## config.mk

```make
export PLATFORM = asap7
export DESIGN_NAME = fetch_unit
export DESIGN_NICKNAME = d
export VERILOG_FILES = /design/src/rtl/cpu_pkg.sv /design/src/rtl/pc_reg.sv /design/src/rtl/fetch_unit.sv
export SDC_FILE = /design/constraint.sdc
export NUM_CORES = 1
export LEC_CHECK = 0
export BUFFER_PORTS_ARGS = -buffer_cell BUFx2_ASAP7_75t_R
export CORE_AREA = 1 1 8 8.2
export CORNER = TC
export DETAILED_ROUTE_END_ITERATION = 16
export DIE_AREA = 0 0 9 9.2
export PLACE_DENSITY = 0.8
export SLEW_MARGIN = 10
export SYNTH_ARGS = -nofsm -noshare
export SYNTH_HDL_FRONTEND = slang
export SYNTH_SLANG_ARGS = --single-unit
```

## constraint.sdc

```tcl
# times in ps, capacitances in fF
create_clock -name clk -period 350 [get_ports clk]
set_input_delay 35 -clock clk [delete_from_list [all_inputs] [get_ports clk]]
set_output_delay 35 -clock clk [all_outputs]
set_load 1 [all_outputs]
```

## src/rtl/cpu_pkg.sv

```systemverilog
// Shared definitions for the CPU front end: fetch FSM states, instruction
// field positions and default widths.
package cpu_pkg;

  localparam int PC_WIDTH    = 8;
  localparam int INSTR_WIDTH = 15;

  // Instruction field positions: opcode [14:8], literal [7:0].
  localparam int OPCODE_MSB = 14;
  localparam int OPCODE_LSB = 8;
  localparam int LIT_MSB    = 7;

  // Opcode that stops the fetch unit until reset.
  localparam logic [6:0] HALT_OPCODE = 7'b1111111;

  typedef enum logic [2:0] {
    IDLE  = 3'd0,
    FETCH = 3'd1,
    WAIT  = 3'd2,
    EXEC  = 3'd3,
    HALT  = 3'd4
  } state_t;

endpackage

```

## src/rtl/pc_reg.sv

```systemverilog
// Program counter register: load has priority over increment, otherwise hold.
// Increment wraps naturally modulo 2^WIDTH.
module pc_reg #(
  parameter int WIDTH = 8
) (
  input  logic             clk,
  input  logic             rst_n,
  input  logic             load,
  input  logic             inc,
  input  logic [WIDTH-1:0] load_val,
  output logic [WIDTH-1:0] pc
);

  // PC update: async clear, then load / increment / hold.
  always_ff @(posedge clk or negedge rst_n) begin
    if (!rst_n) begin
      pc <= '0;
    end else if (load) begin
      pc <= load_val;
    end else if (inc) begin
      pc <= pc + WIDTH'(1);
    end
  end

endmodule

```

## src/rtl/fetch_unit.sv

```systemverilog
// Instruction fetch stage: owns PC and IR, reads instruction memory and
// presents opcode/literal plus a one-cycle execute strobe to the control unit.
//
// Strobe protocol: there is no backpressure. instr_valid is high for exactly
// the one EXEC cycle of each non-halt instruction; opcode/literal are stable
// for that whole cycle and downstream qualifies every side effect (L_A, L_B,
// D_W) with it. L_PC/jump_addr are only looked at during that same cycle.
module fetch_unit
  import cpu_pkg::*;
#(
  parameter int         PC_WIDTH    = cpu_pkg::PC_WIDTH,
  parameter int         INSTR_WIDTH = cpu_pkg::INSTR_WIDTH,
  parameter int         ROM_LATENCY = 1,
  parameter logic [6:0] HALT_OPCODE = cpu_pkg::HALT_OPCODE
) (
  input  logic                   clk,
  input  logic                   rst_n,
  input  logic                   run,
  input  logic                   step,
  input  logic                   L_PC,
  input  logic [PC_WIDTH-1:0]    jump_addr,
  output logic [PC_WIDTH-1:0]    imem_addr,
  output logic                   imem_rd,
  input  logic [INSTR_WIDTH-1:0] imem_data,
  output logic [6:0]             opcode,
  output logic [7:0]             literal,
  output logic                   instr_valid,
  output logic [PC_WIDTH-1:0]    pc,
  output logic                   halted,
  output state_t                 state_dbg
);

  // Counter reload value: number of WAIT cycles minus one.
  localparam logic [1:0] LAT_M1 = (ROM_LATENCY > 0) ? 2'(ROM_LATENCY - 1) : 2'd0;

  state_t                 state_q, state_d;
  logic [1:0]             cnt_q;
  logic                   single_q;
  logic [INSTR_WIDTH-1:0] ir_q;

  logic ir_load, cnt_load, cnt_dec, single_set, single_clr;
  logic pc_load, pc_inc;

  assign opcode    = ir_q[OPCODE_MSB:OPCODE_LSB];
  assign literal   = ir_q[LIT_MSB:0];
  assign imem_addr = pc;
  assign state_dbg = state_q;

  pc_reg #(
    .WIDTH(PC_WIDTH)
  ) u_pc_reg (
    .clk     (clk),
    .rst_n   (rst_n),
    .load    (pc_load),
    .inc     (pc_inc),
    .load_val(jump_addr),
    .pc      (pc)
  );

  // Next-state and control decode for the fetch FSM.
  always_comb begin
    state_d     = state_q;
    ir_load     = 1'b0;
    cnt_load    = 1'b0;
    cnt_dec     = 1'b0;
    single_set  = 1'b0;
    single_clr  = 1'b0;
    pc_load     = 1'b0;
    pc_inc      = 1'b0;
    imem_rd     = 1'b0;
    instr_valid = 1'b0;
    halted      = 1'b0;
    case (state_q)
      IDLE: begin
        // run has priority; a step only arms single-shot when run is low.
        if (run) begin
          state_d = FETCH;
        end else if (step) begin
          state_d    = FETCH;
          single_set = 1'b1;
        end
      end
      FETCH: begin
        imem_rd = 1'b1;
        if (ROM_LATENCY == 0) begin
          ir_load = 1'b1;
          state_d = EXEC;
        end else begin
          cnt_load = 1'b1;
          state_d  = WAIT;
        end
      end
      WAIT: begin
        if (cnt_q == 2'd0) begin
          ir_load = 1'b1;
          state_d = EXEC;
        end else begin
          cnt_dec = 1'b1;
        end
      end
      EXEC: begin
        if (opcode == HALT_OPCODE) begin
          state_d = HALT;
        end else begin
          instr_valid = 1'b1;
          pc_load     = L_PC;
          pc_inc      = ~L_PC;
          single_clr  = 1'b1;
          state_d     = (run && !single_q) ? FETCH : IDLE;
        end
      end
      HALT: begin
        halted = 1'b1;
      end
      default: begin
        state_d = IDLE;
      end
    endcase
  end

  // FSM state register.
  always_ff @(posedge clk or negedge rst_n) begin
    if (!rst_n) begin
      state_q <= IDLE;
    end else begin
      state_q <= state_d;
    end
  end

  // Memory latency counter: loaded in FETCH, counts down through WAIT.
  always_ff @(posedge clk or negedge rst_n) begin
    if (!rst_n) begin
      cnt_q <= 2'd0;
    end else if (cnt_load) begin
      cnt_q <= LAT_M1;
    end else if (cnt_dec) begin
      cnt_q <= cnt_q - 2'd1;
    end
  end

  // Single-shot flag: remembers that this instruction was started by step.
  always_ff @(posedge clk or negedge rst_n) begin
    if (!rst_n) begin
      single_q <= 1'b0;
    end else if (single_set) begin
      single_q <= 1'b1;
    end else if (single_clr) begin
      single_q <= 1'b0;
    end
  end

  // Instruction register: captures memory data when it becomes valid.
  always_ff @(posedge clk or negedge rst_n) begin
    if (!rst_n) begin
      ir_q <= '0;
    end else if (ir_load) begin
      ir_q <= imem_data;
    end
  end

endmodule

```

## asap7_excerpts/config.mk

```make
# Excerpt of asap7/config.mk
# The design's config.mk overrides what is set with ?=.
export DONT_USE_CELLS          = *x1p*_ASAP7* *xp*_ASAP7*
export DONT_USE_CELLS          += SDF* ICG*
export PLACE_DENSITY ?= 0.60
export MIN_ROUTING_LAYER       ?= M2
export MIN_CLK_ROUTING_LAYER   ?= M4
export MAX_ROUTING_LAYER       ?= M7
```

## asap7_excerpts/tech.lef

```lef
# Excerpt of asap7/lef/asap7_tech_1x_201209.lef
LAYER M1
  TYPE ROUTING ;
  DIRECTION VERTICAL ;
  PITCH 0.036 ;
  WIDTH 0.018 ;
END M1
LAYER M2
  TYPE ROUTING ;
  DIRECTION HORIZONTAL ;
  WIDTH 0.018 ;
  PITCH 0.045 0.036 ;
END M2
LAYER M3
  TYPE ROUTING ;
  DIRECTION VERTICAL ;
  PITCH 0.036 ;
  WIDTH 0.018 ;
END M3
LAYER M4
  TYPE ROUTING ;
  DIRECTION HORIZONTAL ;
  PITCH 0.048 ;
  WIDTH 0.024 ;
END M4
LAYER M5
  TYPE ROUTING ;
  DIRECTION VERTICAL ;
  PITCH 0.048 ;
  WIDTH 0.024 ;
END M5
LAYER M6
  TYPE ROUTING ;
  DIRECTION HORIZONTAL ;
  PITCH 0.064 ;
  WIDTH 0.032 ;
END M6
LAYER M7
  TYPE ROUTING ;
  DIRECTION VERTICAL ;
  PITCH 0.064 ;
  WIDTH 0.032 ;
  TYPE ROUTING ;
  DIRECTION VERTICAL ;
END M7
# Excerpt of asap7/lef/asap7sc7p5t_28_R_1x_220121a.lef
SITE asap7sc7p5t
  CLASS CORE ;
  SIZE 0.054 BY 0.270 ;
END asap7sc7p5t
```

## asap7_excerpts/setRC.tcl

```tcl
# Excerpt of asap7/setRC.tcl
# Resistance in kohm and capacitance in fF, per um of wire. Final timing uses extracted values instead.
set_layer_rc -layer M2 -resistance 4.62311E-02 -capacitance 1.84542E-01
set_layer_rc -layer M3 -resistance 3.63251E-02 -capacitance 1.53955E-01
set_layer_rc -layer M4 -resistance 2.03083E-02 -capacitance 1.89434E-01
set_layer_rc -layer M5 -resistance 1.93005E-02 -capacitance 1.71593E-01
set_layer_rc -layer M6 -resistance 1.18619E-02 -capacitance 1.76146E-01
set_layer_rc -layer M7 -resistance 1.25311E-02 -capacitance 1.47030E-01
set_wire_rc -signal -resistance 3.23151E-02 -capacitance 1.73323E-01
set_wire_rc -clock -resistance 5.13971E-02 -capacitance 1.44549E-01
```

## asap7_excerpts/cells.lib

```liberty
/* An excerpt, not the whole library; the values are those that the flow read. It holds, for a
   selection of cell families, the type with the most instances after synthesis (run 1). Some cells
   of the worst setup path after layout (run 1) are included. Delay tables are given for some arcs
   of that path. Of an arc's conditions, only those that set its delay on the path are kept. The
   other tables are samples, cut to their first index points. All files have the units and
   conditions of the first. Other cells, attributes and tables are omitted. */
/* asap7/lib/NLDM/asap7sc7p5t_AO_RVT_TT_nldm_211120.lib.gz */
library (asap7sc7p5t_AO_RVT_TT_nldm_211120) {
  delay_model : table_lookup;
  capacitive_load_unit (1,ff);
  leakage_power_unit : "1pW";
  time_unit : "1ps";
  voltage_unit : "1V";
  nom_temperature : 25;
  nom_voltage : 0.7;
  operating_conditions (PVT_0P7V_25C) {
    process : 1;
    temperature : 25;
    voltage : 0.7;
  }
  power_lut_template (power_template_7x7_x1) {
    variable_1 : input_transition_time;
    variable_2 : total_output_net_capacitance;
  }
  cell (AO21x1_ASAP7_75t_R) {
    area : 0.08748;
    leakage_power () {
      value : 121.333;
    }
    pin (Y) {
      direction : output;
      function : "(A1 * A2) + (B)";
      internal_power () {
        related_pin : "B";
        when : "(!A1 * !A2)";
        rise_power (power_template_7x7_x1) {
          index_1 ("5, 10, 20");
          index_2 ("0.72, 1.44");
          values ( \
            "0.101072, 0.105126", \
            "0.096912, 0.100737", \
            "0.092836, 0.0960597" \
          );
        }
      }
    }
    pin (A1) {
      direction : input;
      capacitance : 0.556025;
      rise_capacitance : 0.556025;
      fall_capacitance : 0.547479;
    }
    pin (A2) {
      direction : input;
      capacitance : 0.57002;
      rise_capacitance : 0.57002;
      fall_capacitance : 0.56961;
    }
    pin (B) {
      direction : input;
      capacitance : 0.570737;
      rise_capacitance : 0.56451;
      fall_capacitance : 0.570737;
    }
  }
}
/* asap7/lib/NLDM/asap7sc7p5t_INVBUF_RVT_TT_nldm_220122.lib.gz */
library (asap7sc7p5t_INVBUF_RVT_TT_nldm_211120) {
  cell (BUFx2_ASAP7_75t_R) {
    area : 0.0729;
    leakage_power () {
      value : 136.426;
    }
    pin (Y) {
      direction : output;
      function : "A";
    }
    pin (A) {
      direction : input;
      capacitance : 0.534279;
      rise_capacitance : 0.534279;
      fall_capacitance : 0.53423;
    }
  }
  cell (INVx1_ASAP7_75t_R) {
    area : 0.04374;
    leakage_power () {
      value : 51.1588;
    }
    pin (Y) {
      direction : output;
      function : "!A";
    }
    pin (A) {
      direction : input;
      capacitance : 0.619928;
      rise_capacitance : 0.619928;
      fall_capacitance : 0.619647;
    }
  }
}
/* asap7/lib/NLDM/asap7sc7p5t_OA_RVT_TT_nldm_211120.lib.gz */
library (asap7sc7p5t_OA_RVT_TT_nldm_211120) {
  lu_table_template (delay_template_7x7_x1) {
    variable_1 : input_net_transition;
    variable_2 : total_output_net_capacitance;
  }
  cell (OA211x2_ASAP7_75t_R) {
    area : 0.11664;
    pin (Y) {
      direction : output;
      function : "(A1 * B * C) + (A2 * B * C)";
      timing () {
        related_pin : "B";
        timing_sense : positive_unate;
        timing_type : combinational;
        when : "(A1 * A2 * C)";
        cell_fall (delay_template_7x7_x1) {
          index_1 ("5, 10, 20, 40, 80, 160, 320");
          index_2 ("1.44, 2.88, 5.76, 11.52, 23.04, 46.08, 92.16");
          values ( \
            "35.09, 39.0991, 45.5272, 56.2338, 75.6081, 113.393, 188.486", \
            "36.8354, 40.8781, 47.2683, 57.9714, 77.4708, 115.231, 190.341", \
            "40.1358, 44.159, 50.5925, 61.3056, 80.8182, 118.601, 193.693", \
            "47.7278, 51.6978, 58.1822, 68.9126, 88.4301, 126.244, 201.343", \
            "61.6576, 65.7377, 72.195, 82.9658, 102.491, 140.269, 215.308", \
            "82.877, 87.5061, 94.5731, 105.796, 125.486, 163.275, 238.28", \
            "113.474, 118.779, 126.622, 138.773, 158.961, 196.839, 271.905" \
          );
        }
      }
    }
    pin (A1) {
      direction : input;
      capacitance : 0.488092;
      rise_capacitance : 0.483123;
      fall_capacitance : 0.488092;
    }
    pin (A2) {
      direction : input;
      capacitance : 0.516908;
      rise_capacitance : 0.516651;
      fall_capacitance : 0.516908;
    }
    pin (B) {
      direction : input;
      capacitance : 0.393812;
      rise_capacitance : 0.393812;
      fall_capacitance : 0.387549;
    }
    pin (C) {
      direction : input;
      capacitance : 0.404454;
      rise_capacitance : 0.404454;
      fall_capacitance : 0.395856;
    }
  }
}
/* asap7/lib/NLDM/asap7sc7p5t_SEQ_RVT_TT_nldm_220123.lib */
library (asap7sc7p5t_SEQ_RVT_TT_nldm_220123) {
  power_lut_template (passive_power_template_7x1) {
    variable_1 : input_transition_time;
  }
  cell (DFFASRHQNx1_ASAP7_75t_R) {
    area : 0.37908;
    leakage_power () {
      value : 288.555;
    }
    pin (QN) {
      direction : output;
      function : "IQN";
    }
    pin (CLK) {
      direction : input;
      capacitance : 0.462899;
      rise_capacitance : 0.462899;
      fall_capacitance : 0.461096;
      internal_power () {
        when : "(!D * !RESETN * !SETN * !QN)";
        rise_power (passive_power_template_7x1) {
          index_1 ("5, 10");
          values ( \
            "0.267014, 0.264108" \
          );
        }
      }
    }
    pin (D) {
      direction : input;
      capacitance : 0.561679;
      rise_capacitance : 0.561679;
      fall_capacitance : 0.558755;
    }
    pin (RESETN) {
      direction : input;
      capacitance : 0.73979;
      rise_capacitance : 0.73979;
      fall_capacitance : 0.737324;
    }
    pin (SETN) {
      direction : input;
      capacitance : 1.07945;
      rise_capacitance : 1.07724;
      fall_capacitance : 1.07945;
    }
    ff (IQN,IQNN) {
      clear : "!SETN";
      clocked_on : "CLK";
      next_state : "!D";
      preset : "!RESETN";
    }
  }
}
/* asap7/lib/NLDM/asap7sc7p5t_SIMPLE_RVT_TT_nldm_211120.lib.gz */
library (asap7sc7p5t_SIMPLE_RVT_TT_nldm_211120) {
  lu_table_template (delay_template_7x7_x1) {
    variable_1 : input_net_transition;
    variable_2 : total_output_net_capacitance;
  }
  cell (NOR2x1_ASAP7_75t_R) {
    area : 0.08748;
    leakage_power () {
      value : 82.0628;
    }
    pin (Y) {
      direction : output;
      function : "(!A * !B)";
      timing () {
        related_pin : "B";
        timing_sense : negative_unate;
        timing_type : combinational;
        cell_fall (delay_template_7x7_x1) {
          index_1 ("5, 10, 20, 40, 80, 160, 320");
          index_2 ("0.72, 1.44, 2.88, 5.76, 11.52, 23.04, 46.08");
          values ( \
            "7.43746, 9.9339, 14.7059, 24.0768, 42.7838, 80.1094, 154.764", \
            "9.06089, 11.5417, 16.4448, 25.7787, 44.5342, 81.8424, 156.466", \
            "11.6821, 14.8341, 19.867, 29.299, 48.0189, 85.2409, 159.968", \
            "15.2783, 19.5744, 26.2043, 36.3938, 55.0684, 92.5107, 166.811", \
            "20.1884, 25.9605, 35.1044, 48.7026, 69.7167, 107.044, 181.205", \
            "26.9752, 34.8514, 47.2917, 66.0905, 94.0984, 135.964, 210.14", \
            "36.3657, 47.0843, 63.6853, 89.4632, 127.108, 184.665, 268.804" \
          );
        }
      }
    }
    pin (A) {
      direction : input;
      capacitance : 1.00136;
      rise_capacitance : 0.963743;
      fall_capacitance : 1.00136;
    }
    pin (B) {
      direction : input;
      capacitance : 1.01718;
      rise_capacitance : 1.01718;
      fall_capacitance : 1.01471;
    }
  }
}
```

## Yosys cells after proc, flatten, opt, wreduce, memory -nomap -nowiden

Cells that the tools add are included.

- Add/sub/neg operators: 2
- Eq/ne operators: 7
- Multiplexer cells: 27
- Bitwise logic cells: 2
- Reductions and logical operators: 8

Operators with widths:

| operator | count |
|---|---|
| 1-bit two-way mux | 18 |
| 8-bit two-way mux | 2 |
| 3-bit case mux with 5 select lines | 1 |
| 3-bit two-way mux | 4 |
| 8-bit by 1-bit adder with 8-bit output, second input constant | 1 |
| 7-bit equality test, second input constant | 1 |
| 3-bit by 2-bit equality test with 1-bit output, second input constant | 2 |
| 2-bit nonzero test | 3 |
| 2-bit two-way mux | 2 |
| 3-bit by 1-bit equality test with 1-bit output, second input constant | 1 |
| 3-bit equality test, second input constant | 1 |
| 3-bit zero test | 1 |
| 3-bit inequality test, second input constant | 1 |
| 3-bit AND reduction | 1 |
| 2-bit zero test | 1 |
| 2-bit inequality test, second input constant | 1 |
| 1-bit NOT | 2 |
| 2-bit by 1-bit subtractor with 2-bit output, second input constant | 1 |
| 1-bit logical AND | 1 |
| 1-bit zero test | 1 |

- Register bits after elaboration: 29
- Output and inout bits: 37
- Word-level logic and storage cells: 51

## Logic depth before layout (Yosys ltp)

Gate-level depths: netlist (run 1).

- Depth after elaboration: 5
- Depth in mapped cells: 6

## Cells and area by module

Synthesis (run 1) repeated with hierarchy kept, for this count alone.

- Cell total of the unflattened synthesis: 169
- Area total of the unflattened synthesis: 22.803 sq um

Modules (own cells, without submodules):

| module | times used | cells each | area each (sq um) | sequential area each (sq um) |
|---|---|---|---|---|
| fetch_unit | 1 | 119 | 15.994 | 7.961 |
| pc_reg | 1 | 50 | 6.809 | 3.033 |

## Worst setup path after synthesis (run 1)

No wires, ideal clock.

- Path type: register -> register
- Start: register ir_q[13]
- End: register u_pc_reg.pc[0]
- Setup time: 25.9 ps
- Arrival time: 218.6 ps
- Data required time: 324.1 ps
- Setup slack: 105.6 ps
- Cell stages (with the launch flop): 6
- Path buffers: 1
- Path through: DFFASRHQNx1 OR4x1 OA211x2 BUFx6f OA211x2 AOI21x1

- Word-level cells in the longest chain between the ends: 4
- Elaborated cells between the ends (all ways): 7
- Those cells by class: eq/ne: 1; mux: 5; reduce/logical: 1

Ends and longest elaborated chain:

| item | line | RTL |
|---|---|---|
| from (decl) | fetch_unit.sv:39 | `logic [INSTR_WIDTH-1:0] ir_q;` |
| from (signal assigned) | fetch_unit.sv:157 | `ir_q <= imem_data;` |
| 7-bit equality test * | fetch_unit.sv:102 | `if (opcode == HALT_OPCODE) begin` |
| 1-bit two-way mux | fetch_unit.sv:102 |  |
| 1-bit two-way mux | fetch_unit.sv:73 | `case (state_q)` |
| 8-bit two-way mux or 2-bit nonzero test (tied branches) | n/a |  |
| to (signal assigned) | pc_reg.sv:19 | `pc <= load_val;` |
| to (signal assigned) | pc_reg.sv:21 | `pc <= pc + WIDTH'(1);` |
| to (decl) | pc_reg.sv:11 | `output logic [WIDTH-1:0] pc` |

Every way passes the cells marked *; elsewhere a longest branch is shown, timed or not.
A chain may end at the register's enable or synchronous reset.

## Worst setup path after layout (run 1)

- Start: register state_q[1], in the netlist state_dbg[1]
- End: output port instr_valid

- Word-level cells in the longest chain between the ends: 2

Ends and longest elaborated chain:

| item | line | RTL |
|---|---|---|
| from (decl) | fetch_unit.sv:36 | `state_t state_q, state_d;` |
| from (signal assigned) | fetch_unit.sv:126 | `state_q <= state_d;` |
| 3-bit by 2-bit equality test with 1-bit output | fetch_unit.sv:73 |  |
| 1-bit two-way mux | fetch_unit.sv:73 |  |
| to (decl) | fetch_unit.sv:27 | `output logic instr_valid,` |

No other way between the ends.

## The excerpt's cells in the synthesized netlist (run 1)

Cells by type:

| library cell | count | area (sq um) |
|---|---|---|
| INVx1 | 34 | 1.487 |
| DFFASRHQNx1 | 29 | 10.993 |
| AO21x1 | 22 | 1.925 |
| NOR2x1 | 21 | 1.837 |
| BUFx2 | 12 | 0.875 |
| OA211x2 | 2 | 0.233 |
| types not in the excerpt (18) | 56 | 6.036 |
| all cells | 176 | 23.386 |

## Slew, load and delay along the final worst setup path (run 1)

Loads are pin plus wire capacitance. Wire resistance can move a delay away from a plain table lookup.

- Path type: register -> output
- Launch clock arrival: 47.4 ps

Arcs:

| library cell | arc | edges | input wire delay (ps) | slew at the input (ps) | fanout | load (fF) | cell delay (ps) |
|---|---|---|---|---|---|---|---|
| DFFASRHQNx1 | CLK to QN | rise to rise | 0.0 | 25.1 | 9 | 7.65 | 93.3 |
| NOR2x1 | B to Y | rise to fall | 0.4 | 81.5 | 3 | 1.58 | 27.0 |
| OA211x2 | B to Y | fall to fall | 0.1 | 29.1 | 9 | 7.87 | 57.4 |
| BUFx2 | A to Y | fall to fall | 1.5 | 39.3 | 1 | 1.30 | 29.7 |

- Arrival time: 256.9 ps
- Data required time: 315.0 ps
- Setup slack: 58.1 ps

==> results.tsv, run 1 <==
metric	value	unit
syn_area_per_cell	0.1329	µm²
die_w	9	µm
clockBufferDepth	2	
cp_num_buf_inv	1	
top_usage_layer	M2	
htree_levels	2	
cts_tree	built	
hold_buffers	1	
n_antenna_cell	0	
use_m3	0.1208	
drc	0	
cp_max_fo	9	
worst_pin_slew	125.8	ps
ant_nets	0	
fillerInstances	265	
numClockSinks	29	
cellPowerDensity	17500	mW/mm²
cts-buffers-inserted	5	
status	finished, final reports clean	
required	315	ps
grt_pass1_wl	734	µm
rows	26	
syn_area	23.39	µm²
worstRegToRegCells	5	
slowest_stage	DFFASRHQNx1	
path_delay_family	flip-flops	
syn2layout_area_growth	33.23	%
num_vias	1831	
fmax	3.425	GHz
largest_register_ffs	15	
drive_gt1_frac	0.3432	
critPathKind	flop to output port	
fin_crit_sh	0.8341	
hp-class	input pin to asynchronous set/reset pin	
hold_ws	1.240	ps
die-area	82.80	µm²
setup_viol	0	
grt_start_max_net_pins	31	
grt.total_usage	0.06913	
r2r-end	u_pc_reg.pc[2]	
seq_area_frac_synth	0.4701	
cp-start-kind	flop	
rsz0062_at_grt	no	
post_cts_resized	0	
viasPerCell	5.669	
r2r_setup_slack	77	ps
clk_transition_reported_paths	27	ps
clkLatencyLatePin	49	ps
path_cells	NOR2x1, OA211x2, BUFx2	
place_congestion	0.5316	
nets	298	
vdd_drop_max	4828	µV
io-pin-count	65	
clock_skew	4.253	ps
arrival	257	ps
endpoint_kind	output port	
core	48.90	µm²
finalSetupTns	0	ps
final-max-slew-violation-count	0	
numPlacedInstances	304	
die_h	9.200	µm
relSlewSlack	0.6070	
gr-total-overflow	0	
dp_hpwl	350.5	µm
cts-root-buf	BUFx2	
synth_cells	176	
netlist-cell-type-count	24	
grtUsagem2	0.1596	
maxCapViolCount	0	
min_period	291.9	ps
drt_iter0_markers	41	
reg2reg_from	state_dbg[1]	
synth-seq-cells	29	
grt_pass1_vias	1694	
final_hold_viol_count	0	
portBuffers	64	
wirelength	454	µm
stdcell_count	323	
firstDrtPassIters	3	
wl_per_cell	1.406	µm
m4_usage	0.03724	
leakage	19.77	nW
cts_setup_buffers	0	
yosysWarningCount	1	
initial_core_util	0.4782	
slowest_delay	93	ps
power breakdown:
group / internal [mW] / switching [mW]
logic: 0.135 / 0.132
registers: 0.156 / 0.0493
clock network: 0.0411 / 0.0325
total: 0.332 / 0.214
layout by cell type (no fill, tap or decap), types with 4 or more instances in the layout:
| cell | synthesis | final |
|---|---|---|
| AND3x1 | 6 | 6 |
| AO21x1 | 22 | 22 |
| AOI21x1 | 6 | 6 |
| BUFx2 | 12 | 81 |
| DFFASRHQNx1 | 29 | 29 |
| INVx1 | 34 | 34 |
| NOR2x1 | 21 | 21 |
| OAI21x1 | 11 | 11 |
| OR3x1 | 4 | 4 |
| OR4x1 | 4 | 4 |
| TIEHIx1 | 1 | 29 |
metrics by stage:
stage          setup slack (ps)  total power [mW]  instance area, µm²  utilization
2_1_floorplan             105.6            0.4122               24.61            -
3_3_place_gp              83.24            0.4704               29.51       0.6035
3_5_place_dp              78.08            0.4742               29.51       0.6035
4_1_cts                   56.72            0.5470               30.43       0.6222
5_1_grt                   45.46            0.5700               31.16       0.6372
6_report                  58.05            0.5452               31.16       0.6372
how the worst max path moves through the flow:
stage,startpoint,end,slack [ps],cells past startpoint
6_report,state_dbg[1],instr_valid,58,3
2_1_floorplan,ir_q[13],u_pc_reg.pc[0],106,5
4_1_cts,state_dbg[1],instr_valid,57,3
3_3_place_gp,state_dbg[1],u_pc_reg.pc[2],83,5
3_5_place_dp,state_dbg[1],u_pc_reg.pc[2],78,5
5_1_grt,state_dbg[1],instr_valid,45,3
layer usage:
| metal | wire length (µm) | share of wire |
|---|---|---|
| M7 | 0 | 0 |
| M6 | 0 | 0 |
| M5 | 18 | 0.040 |
| M4 | 65 | 0.14 |
| M3 | 209 | 0.46 |
| M2 | 161 | 0.35 |
worst reg2reg max path, stage delays in order (launching register included):
cell,delay [ps]
DFFASRHQNx1,93
NOR2x1,27
OA211x2,57
BUFx3,44
OAI21x1,13
AO22x1,24
cells in the mapped netlist, drive strengths merged:
master	instances	area, µm²
AND2	2	0.1750
AO21	22	1.925
OR4	4	0.4082
AND3	6	0.5249
AO22	3	0.3937
OA211	2	0.2333
OR2	2	0.1750
AOI211	1	0.1750
TIEHI	1	0.04374
OR5	2	0.2333
DFFASRHQN	29	10.99
INV	35	1.560
NOR2	21	1.837
OR3	4	0.3499
AOI22	2	0.2916
AO32	2	0.2333
XOR2	1	0.1604
OAI21	11	1.283
BUF	18	1.458
AOI21	6	0.6998
AND5	2	0.2333
final cells by class:
class / count / area [µm²] / share of cell area
Sequential cell: 29 / 10.99 / 0.3528
Tie cell: 29 / 1.268 / 0.04071
Multi-Input combinational cell: 93 / 9.331 / 0.2995
Clock buffer: 8 / 0.8456 / 0.02714
Timing Repair Buffer: 77 / 5.642 / 0.1811
Inverter: 35 / 1.560 / 0.05007
Tap cell: 52 / 1.516 / 0.04867
cell families after synthesis:
family | count (synthesis) | share of synthesized area
AND/OR/NAND/NOR | 43 | 0.1683
flip-flops | 29 | 0.4701
XOR/XNOR | 1 | 0.006858
buffers and inverters | 53 | 0.1291
other | 1 | 0.001870
AO/OA/AOI/OAI | 49 | 0.2238
Note: power is estimated with default switching activity, not from simulation.
==> run 2, diff against run 1 <==
--- a/config.mk
+++ b/config.mk
@@ -5,12 +5,13 @@
 export SDC_FILE = /design/constraint.sdc
 export NUM_CORES = 1
 export LEC_CHECK = 0
+export ABC_AREA = 1
 export BUFFER_PORTS_ARGS = -buffer_cell BUFx2_ASAP7_75t_R
-export CORE_AREA = 1 1 8 8.2
+export CORE_AREA = 1 1 8.5 8.7
 export CORNER = TC
 export DETAILED_ROUTE_END_ITERATION = 16
-export DIE_AREA = 0 0 9 9.2
-export PLACE_DENSITY = 0.8
+export DIE_AREA = 0 0 9.5 9.7
+export PLACE_DENSITY = 0.77
 export SLEW_MARGIN = 10
 export SYNTH_ARGS = -nofsm -noshare
 export SYNTH_HDL_FRONTEND = slang
==> constraint.sdc (replaced) <==
# times in ps, capacitances in fF
create_clock -name clk -period 240 [get_ports clk]
set_input_delay 24 -clock clk [delete_from_list [all_inputs] [get_ports clk]]
set_output_delay 24 -clock clk [all_outputs]
set_load 1 [all_outputs]
==> run 2 against run 1 <==
The run now ends with hold timing, setup timing unresolved; sequential share of layout area decreased by 6.8 points; critical path depth increased by 2; power increased by 84%; setup slack got worse by 67 ps.
==> results.tsv, run 2 <==
metric	value	unit	change
drc	0		unchanged
stdcell_count	388		was 323
die_w	9.500	µm	was 9 µm
n_antenna_cell	0		unchanged
sw_frac_of_total	0.4183		was 0.3918
io-pin-count	65		unchanged
numPlacedInstances	339		was 304
pwr-share-clk	0.086		was 0.135
cts_tree	built		unchanged
r2r_setup_slack	-9	ps	was 77 ps
wl_per_cell	1.423	µm	was 1.406 µm
initial_core_util	0.4387		was 0.4782
seq_power_share	0.279		was 0.376
worst_pin_slew	136.6	ps	was 125.8 ps
syn2layout_area_growth	56.05	%	was 33.23%
worstRegToRegCells	7		was 5
synth_cells	185		was 176
vdd_drop_max	5894	µV	was 4828 µV
syn_area	24.71	µm²	was 23.39 µm²
drive_gt1_frac	0.5211		was 0.3432
status	finished with violations		was finished, final reports clean
relSlewSlack	0.5731		was 0.6070
netlist-cell-type-count	30		was 24
combPwrFrac	0.635		was 0.489
seq_area_frac_synth	0.4448		was 0.4701
final-max-slew-violation-count	0		unchanged
r2r-end	ir_q[12]		was u_pc_reg.pc[2]
min_period	248.8	ps	
cts-root-buf	BUFx2		unchanged
place_congestion	0.5148		was 0.5316
rsz0062_at_grt	yes		was no
synthTopCellsByCount	INVx1, DFFASRHQNx1, NOR2x1		was INVx1, DFFASRHQNx1, AO21x1
endpoint_kind	output port		unchanged
clockBufferDepth	2		unchanged
wirelength	552	µm	was 454 µm
utilization	0.6845		was 0.6372
crit_path_end	instr_valid		unchanged
pre_cts_ws	-2.735	ps	was 78.08 ps
portBuffers	64		unchanged
cellPowerDensity	26060	mW/mm²	was 17,500 mW/mm²
final_common_cell	BUFx2		unchanged
hold_ws	-0.7548	ps	was 1.240 ps
grt_start_max_net_pins	30		was 31
fmax	4.020	GHz	
synth-main-ff-cell	DFFASRHQNx1		unchanged
cts-buffers-inserted	5		unchanged
hp-class	input pin to asynchronous set/reset pin		unchanged
core	56.34	µm²	was 48.90 µm²
yosysMostFrequentCell	INVx1		unchanged
clkLatencyLatePin	53	ps	was 49 ps
largest_register_ffs	15		unchanged
reg2reg_from	state_dbg[0]		was state_dbg[1]
layout_common_cells	BUFx2, INVx1, DFFASRHQNx1, TIEHIx1, BUFx3		was BUFx2, INVx1, DFFASRHQNx1, TIEHIx1, AO21x1
viasPerCell	5.410		was 5.669
drt_iter0_markers	20		was 41
die-area	92.15	µm²	was 82.80 µm²
num_vias	2099		was 1,831
synth.top_cell.area_share	0.4448		was 0.4701
cp-start-kind	flop		unchanged
crit_start	state_dbg[0]		was state_dbg[1]
arrival	225	ps	was 257 ps
switching_power	0.4204	mW	was 0.2136 mW
required	216	ps	was 315 ps
final_hold_viol_count	2		was 0
p_int	0.5846	mW	was 0.3316 mW
synth.area.top_cells	DFFASRHQNx1, NOR2x1, AO21x1		was DFFASRHQNx1, AO21x1, NOR2x1
fin_crit_sh	1.036		
critPathKind	flop to output port		unchanged
htree_levels	2		unchanged
clk_transition_reported_paths	34	ps	was 27 ps
grt.total_usage	0.07511		was 0.06913
leakage	29.30	nW	was 19.77 nW
ant_nets	0		unchanged
p_total	1.005	mW	was 0.5452 mW
numClockSinks	29		unchanged
rows	28		was 26
clock_skew	5.525	ps	was 4.253 ps
cp_max_fo	5		was 9
synth.largest_area_cell	DFFASRHQNx1		unchanged
grt_pass1_vias	2014		was 1,694
yosysWarningCount	1		unchanged
setup_viol	19		was 0
grt_pass1_wl	879	µm	was 734 µm
firstDrtPassIters	2		was 3
synth-seq-cells	29		unchanged
async_flop_share	1.000		unchanged
nets	359		was 298
gr-total-overflow	0		unchanged
postLayoutSetupSlackWorst	-8.757	ps	was 58.05 ps
syn_area_per_cell	0.1336	µm²	was 0.1329 µm²
violations	hold timing, setup timing		
dp_hpwl	392.4	µm	was 350.5 µm
die_h	9.700	µm	was 9.200 µm
maxCapViolCount	0		unchanged
[run 2: per-layer routing]
metal,vias to the layer above,GRT usage,wire length [µm]
M1,826,-,-
M2,1101,0.1430,176
M3,134,0.1502,277
M4,38,0.04234,68
M5,0,0.03324,28
M6,0,0,0
M7,-,0,0
[run 2: cell families (layout without fill, tap and decap cells)]
family,after synthesis,count (layout),synth area share
buf+inv,51,170,0.1204
flops,29,29,0.4448
simple gates,63,63,0.2531
other cells,1,29,0.001770
xor+xnor,3,3,0.01947
compound gates,38,38,0.1605
[run 2: repair_timing]
item,in CTS,in global routing
endpoints found under the setup margin,20,26
hold buffers,21,8
gates resized for setup,14,17
pin swaps,7,8
gates cloned,3,0
setup buffers,8,2
endpoints found under the hold margin,48,8
[run 2: critical path, stage by stage, from the launching register on]
cell and delay [ps]:
DFFASRHQNx1 88, INVx8 17, NAND3x2 12, AOI21x1 17, BUFx3 22, BUFx6f 15
[run 2: per-stage QoR]
step	cell area, µm²	setup TNS [ps]
global placement	33.02	-0.5986
global route	38.56	-208.9
detailed placement	33.02	-4.243
CTS	36.84	-65.81
floorplan	26.07	0
finish	38.56	-101.4
[run 2: final cells by class]
class	instances	area, µm²
Multi-Input combinational cell	104	11.87
Tap cell	56	1.633
Inverter	38	1.881
Clock buffer	5	0.3645
Fill cell	267	17.77
Timing Repair Buffer	124	10.29
Clock inverter	3	0.2624
Tie cell	29	1.268
Sequential cell	29	10.99
[run 2: worst min path at each step]
stage                 start        endpoint  slack, ps  cells after the start
2_1_floorplan         rst_n        cnt_q[0]          3                      0
3_3_place_gp   jump_addr[3]  u_pc_reg.pc[3]         47                      3
3_5_place_dp   jump_addr[3]  u_pc_reg.pc[3]         47                      3
4_1_cts        imem_data[7]         ir_q[7]        0.3                      3
5_1_grt        imem_data[1]         ir_q[1]       -0.7                      3
6_report              rst_n  u_pc_reg.pc[2]       -0.8                      2
[run 2: power by group through the flow]
stage | Combinational (mW) | Sequential, mW | Clock [mW]
after floorplan | 0.346 | 0.287 | 0
after global placement | 0.512 | 0.277 | 0
after detailed placement | 0.517 | 0.279 | 0
after CTS | 0.590 | 0.273 | 0.0871
after global routing | 0.669 | 0.284 | 0.0912
final | 0.639 | 0.280 | 0.0861
==> run 3, diff against run 2 <==
--- a/config.mk
+++ b/config.mk
@@ -9,9 +9,10 @@
 export BUFFER_PORTS_ARGS = -buffer_cell BUFx2_ASAP7_75t_R
 export CORE_AREA = 1 1 8.5 8.7
 export CORNER = TC
+export CTS_BUF_LIST = BUFx16f_ASAP7_75t_R
 export DETAILED_ROUTE_END_ITERATION = 16
 export DIE_AREA = 0 0 9.5 9.7
-export PLACE_DENSITY = 0.77
+export PLACE_DENSITY = 0.75
 export SLEW_MARGIN = 10
 export SYNTH_ARGS = -nofsm -noshare
 export SYNTH_HDL_FRONTEND = slang
==> run 3 against run 2 <==
Combinational power fell by 15%; clock power rose to 2.6 times the previous value; critical path type is now flop to flop; wire length down 12%; setup slack improved by 15 ps; the run now ends clean; maximum frequency grew 6.2%; via count fell by 9.5%; largest cell class is now registers.
==> results.tsv, run 3 (synthesis gave the netlist of run 2 again) <==
metric	value	unit	change
status	finished, final reports clean		was finished with violations
place_congestion	0.5224		was 0.5148
die_w	9.500	µm	unchanged
die_h	9.700	µm	unchanged
htree_levels	2		unchanged
worst_pin_slew	132.4	ps	was 136.6 ps
critPathKind	flop to flop		was flop to output port
hp-class	input pin to flop		was input pin to asynchronous set/reset pin
layout_common_cells	BUFx2, INVx1, DFFASRHQNx1, TIEHIx1, BUFx3		unchanged
grt_start_max_net_pins	30		unchanged
core	56.34	µm²	unchanged
grt.total_usage	0.06664		was 0.07511
final-max-slew-violation-count	0		unchanged
ant_nets	0		unchanged
leakage	26.75	nW	was 29.30 nW
n_antenna_cell	0		unchanged
postLayoutSetupSlackWorst	5.815	ps	was -8.757 ps
io-pin-count	65		unchanged
setup_viol	0		was 19
cellPowerDensity	29030	mW/mm²	was 26,060 mW/mm²
reg2reg_from	state_dbg[0]		unchanged
design_area	35.74	µm²	was 38.56 µm²
cts-buffers-inserted	5		unchanged
cts_tree	built		unchanged
required	259	ps	was 216 ps
wl_per_cell	1.371	µm	was 1.423 µm
r2r-end	u_pc_reg.pc[1]		was ir_q[12]
die-area	92.15	µm²	unchanged
final_common_cell	BUFx2		unchanged
drt_iter0_markers	32		was 20
clk_transition_reported_paths	10	ps	was 34 ps
clockBufferDepth	2		unchanged
cp-start-kind	flop		unchanged
cts-root-buf	BUFx16f		was BUFx2
viasPerCell	5.334		was 5.410
pre_cts_ws	0.8736	ps	was -2.735 ps
drc	0		unchanged
relSlewSlack	0.5863		was 0.5731
rows	28		unchanged
clock_skew	3.196	ps	was 5.525 ps
fmax	4.270	GHz	was 4.020 GHz
grt_pass1_vias	1863		was 2,014
nets	327		was 359
crit_start	state_dbg[0]		unchanged
maxCapViolCount	0		unchanged
syn2layout_area_growth	44.60	%	was 56.05%
largest_register_ffs	15		unchanged
crit_path_end	u_pc_reg.pc[1]		was instr_valid
firstDrtPassIters	4		was 2
clkLatencyLatePin	41	ps	was 53 ps
min_period	234.2	ps	was 248.8 ps
numClockSinks	29		unchanged
fin_crit_sh	0.9758		was 1.036
gr-total-overflow	0		unchanged
cp_max_fo	6		was 5
r2r_setup_slack	6	ps	was -9 ps
post_dp_cell_area	33.26	µm²	was 33.02 µm²
endpoint_kind	flop		was output port
vdd_drop_max	7455	µV	was 5894 µV
dp_hpwl	400.6	µm	was 392.4 µm
p_total	1.037	mW	was 1.005 mW
num_vias	1899		was 2,099
final_hold_viol_count	0		was 2
hold_ws	3.480	ps	was -0.7548 ps
wirelength	488	µm	was 552 µm
initial_core_util	0.4387		unchanged
worstRegToRegCells	7		unchanged
hold_buffers	0		was 21
drive_gt1_frac	0.4167		was 0.5211
portBuffers	64		unchanged
grt_pass1_wl	790	µm	was 879 µm
arrival	254	ps	was 225 ps
[run 3: cell types whose count changed in the layout (fill, tap and decap cells not counted), moves of 2 or more]
cell | previous run | this run
BUFx12f | 3 | 0
NAND2x2 | 5 | 3
BUFx2 | 96 | 64
NOR2x2 | 14 | 1
NAND2x1 | 14 | 16
NOR2x1 | 10 | 23
BUFx16f | 0 | 5
[run 3: through the flow]
step / TNS (ps) / utilization / instances
global route: -0.2184 / 0.6343 / 356
CTS: 0 / 0.6266 / 351
detailed placement: 0 / 0.5903 / 341
global placement: 0 / 0.5903 / 341
floorplan: 0 / - / 213
finish: 0 / 0.6343 / 356
[run 3: worst min path at each step]
stage,from,end,slack (ps),cells after the start
finish,jump_addr[3],u_pc_reg.pc[3],3,3
floorplan,rst_n,cnt_q[0],3,0
detailed placement,jump_addr[3],u_pc_reg.pc[3],47,3
global route,jump_addr[3],u_pc_reg.pc[3],4,3
CTS,jump_addr[3],u_pc_reg.pc[3],4,3
global placement,jump_addr[3],u_pc_reg.pc[3],46,3
[run 3: metal layers]
metal  track usage  routed length (µm)
M7               0                   0
M6               0                   0
M5         0.03235                  31
M4         0.03514                  55
M3          0.1249                 233
M2          0.1366                 168
[run 3: what timing repair did]
action,in CTS,in global routing
pin swaps,0,2
setup buffers,2,5
gates resized for setup,0,0
hold endpoints to repair,0,0
setup endpoints to repair,1,5
[run 3: layout make-up]
type / instances / area [µm²]
repair buffers: 92 / 7.290
tie cells: 29 / 1.268
multi-input cells: 104 / 10.80
inverters: 38 / 1.881
fillers: 309 / 20.60
well taps: 56 / 1.633
flip-flops and latches: 29 / 10.99
clock buffers: 5 / 1.604
clock inverters: 3 / 0.2624
[run 3: worst max-delay path, stage by stage (launching register included)]
cell	delay, ps
DFFASRHQNx1	58
BUFx6f	26
INVx8	9
AND3x4	25
OAI21x1	22
BUFx6f	28
AO21x1	28
AOI22x1	17
[run 3: power breakdown]
part	internal [mW]	switching, mW
clock network	0.150	0.0725
registers	0.224	0.0475
logic	0.274	0.269
total	0.648	0.389
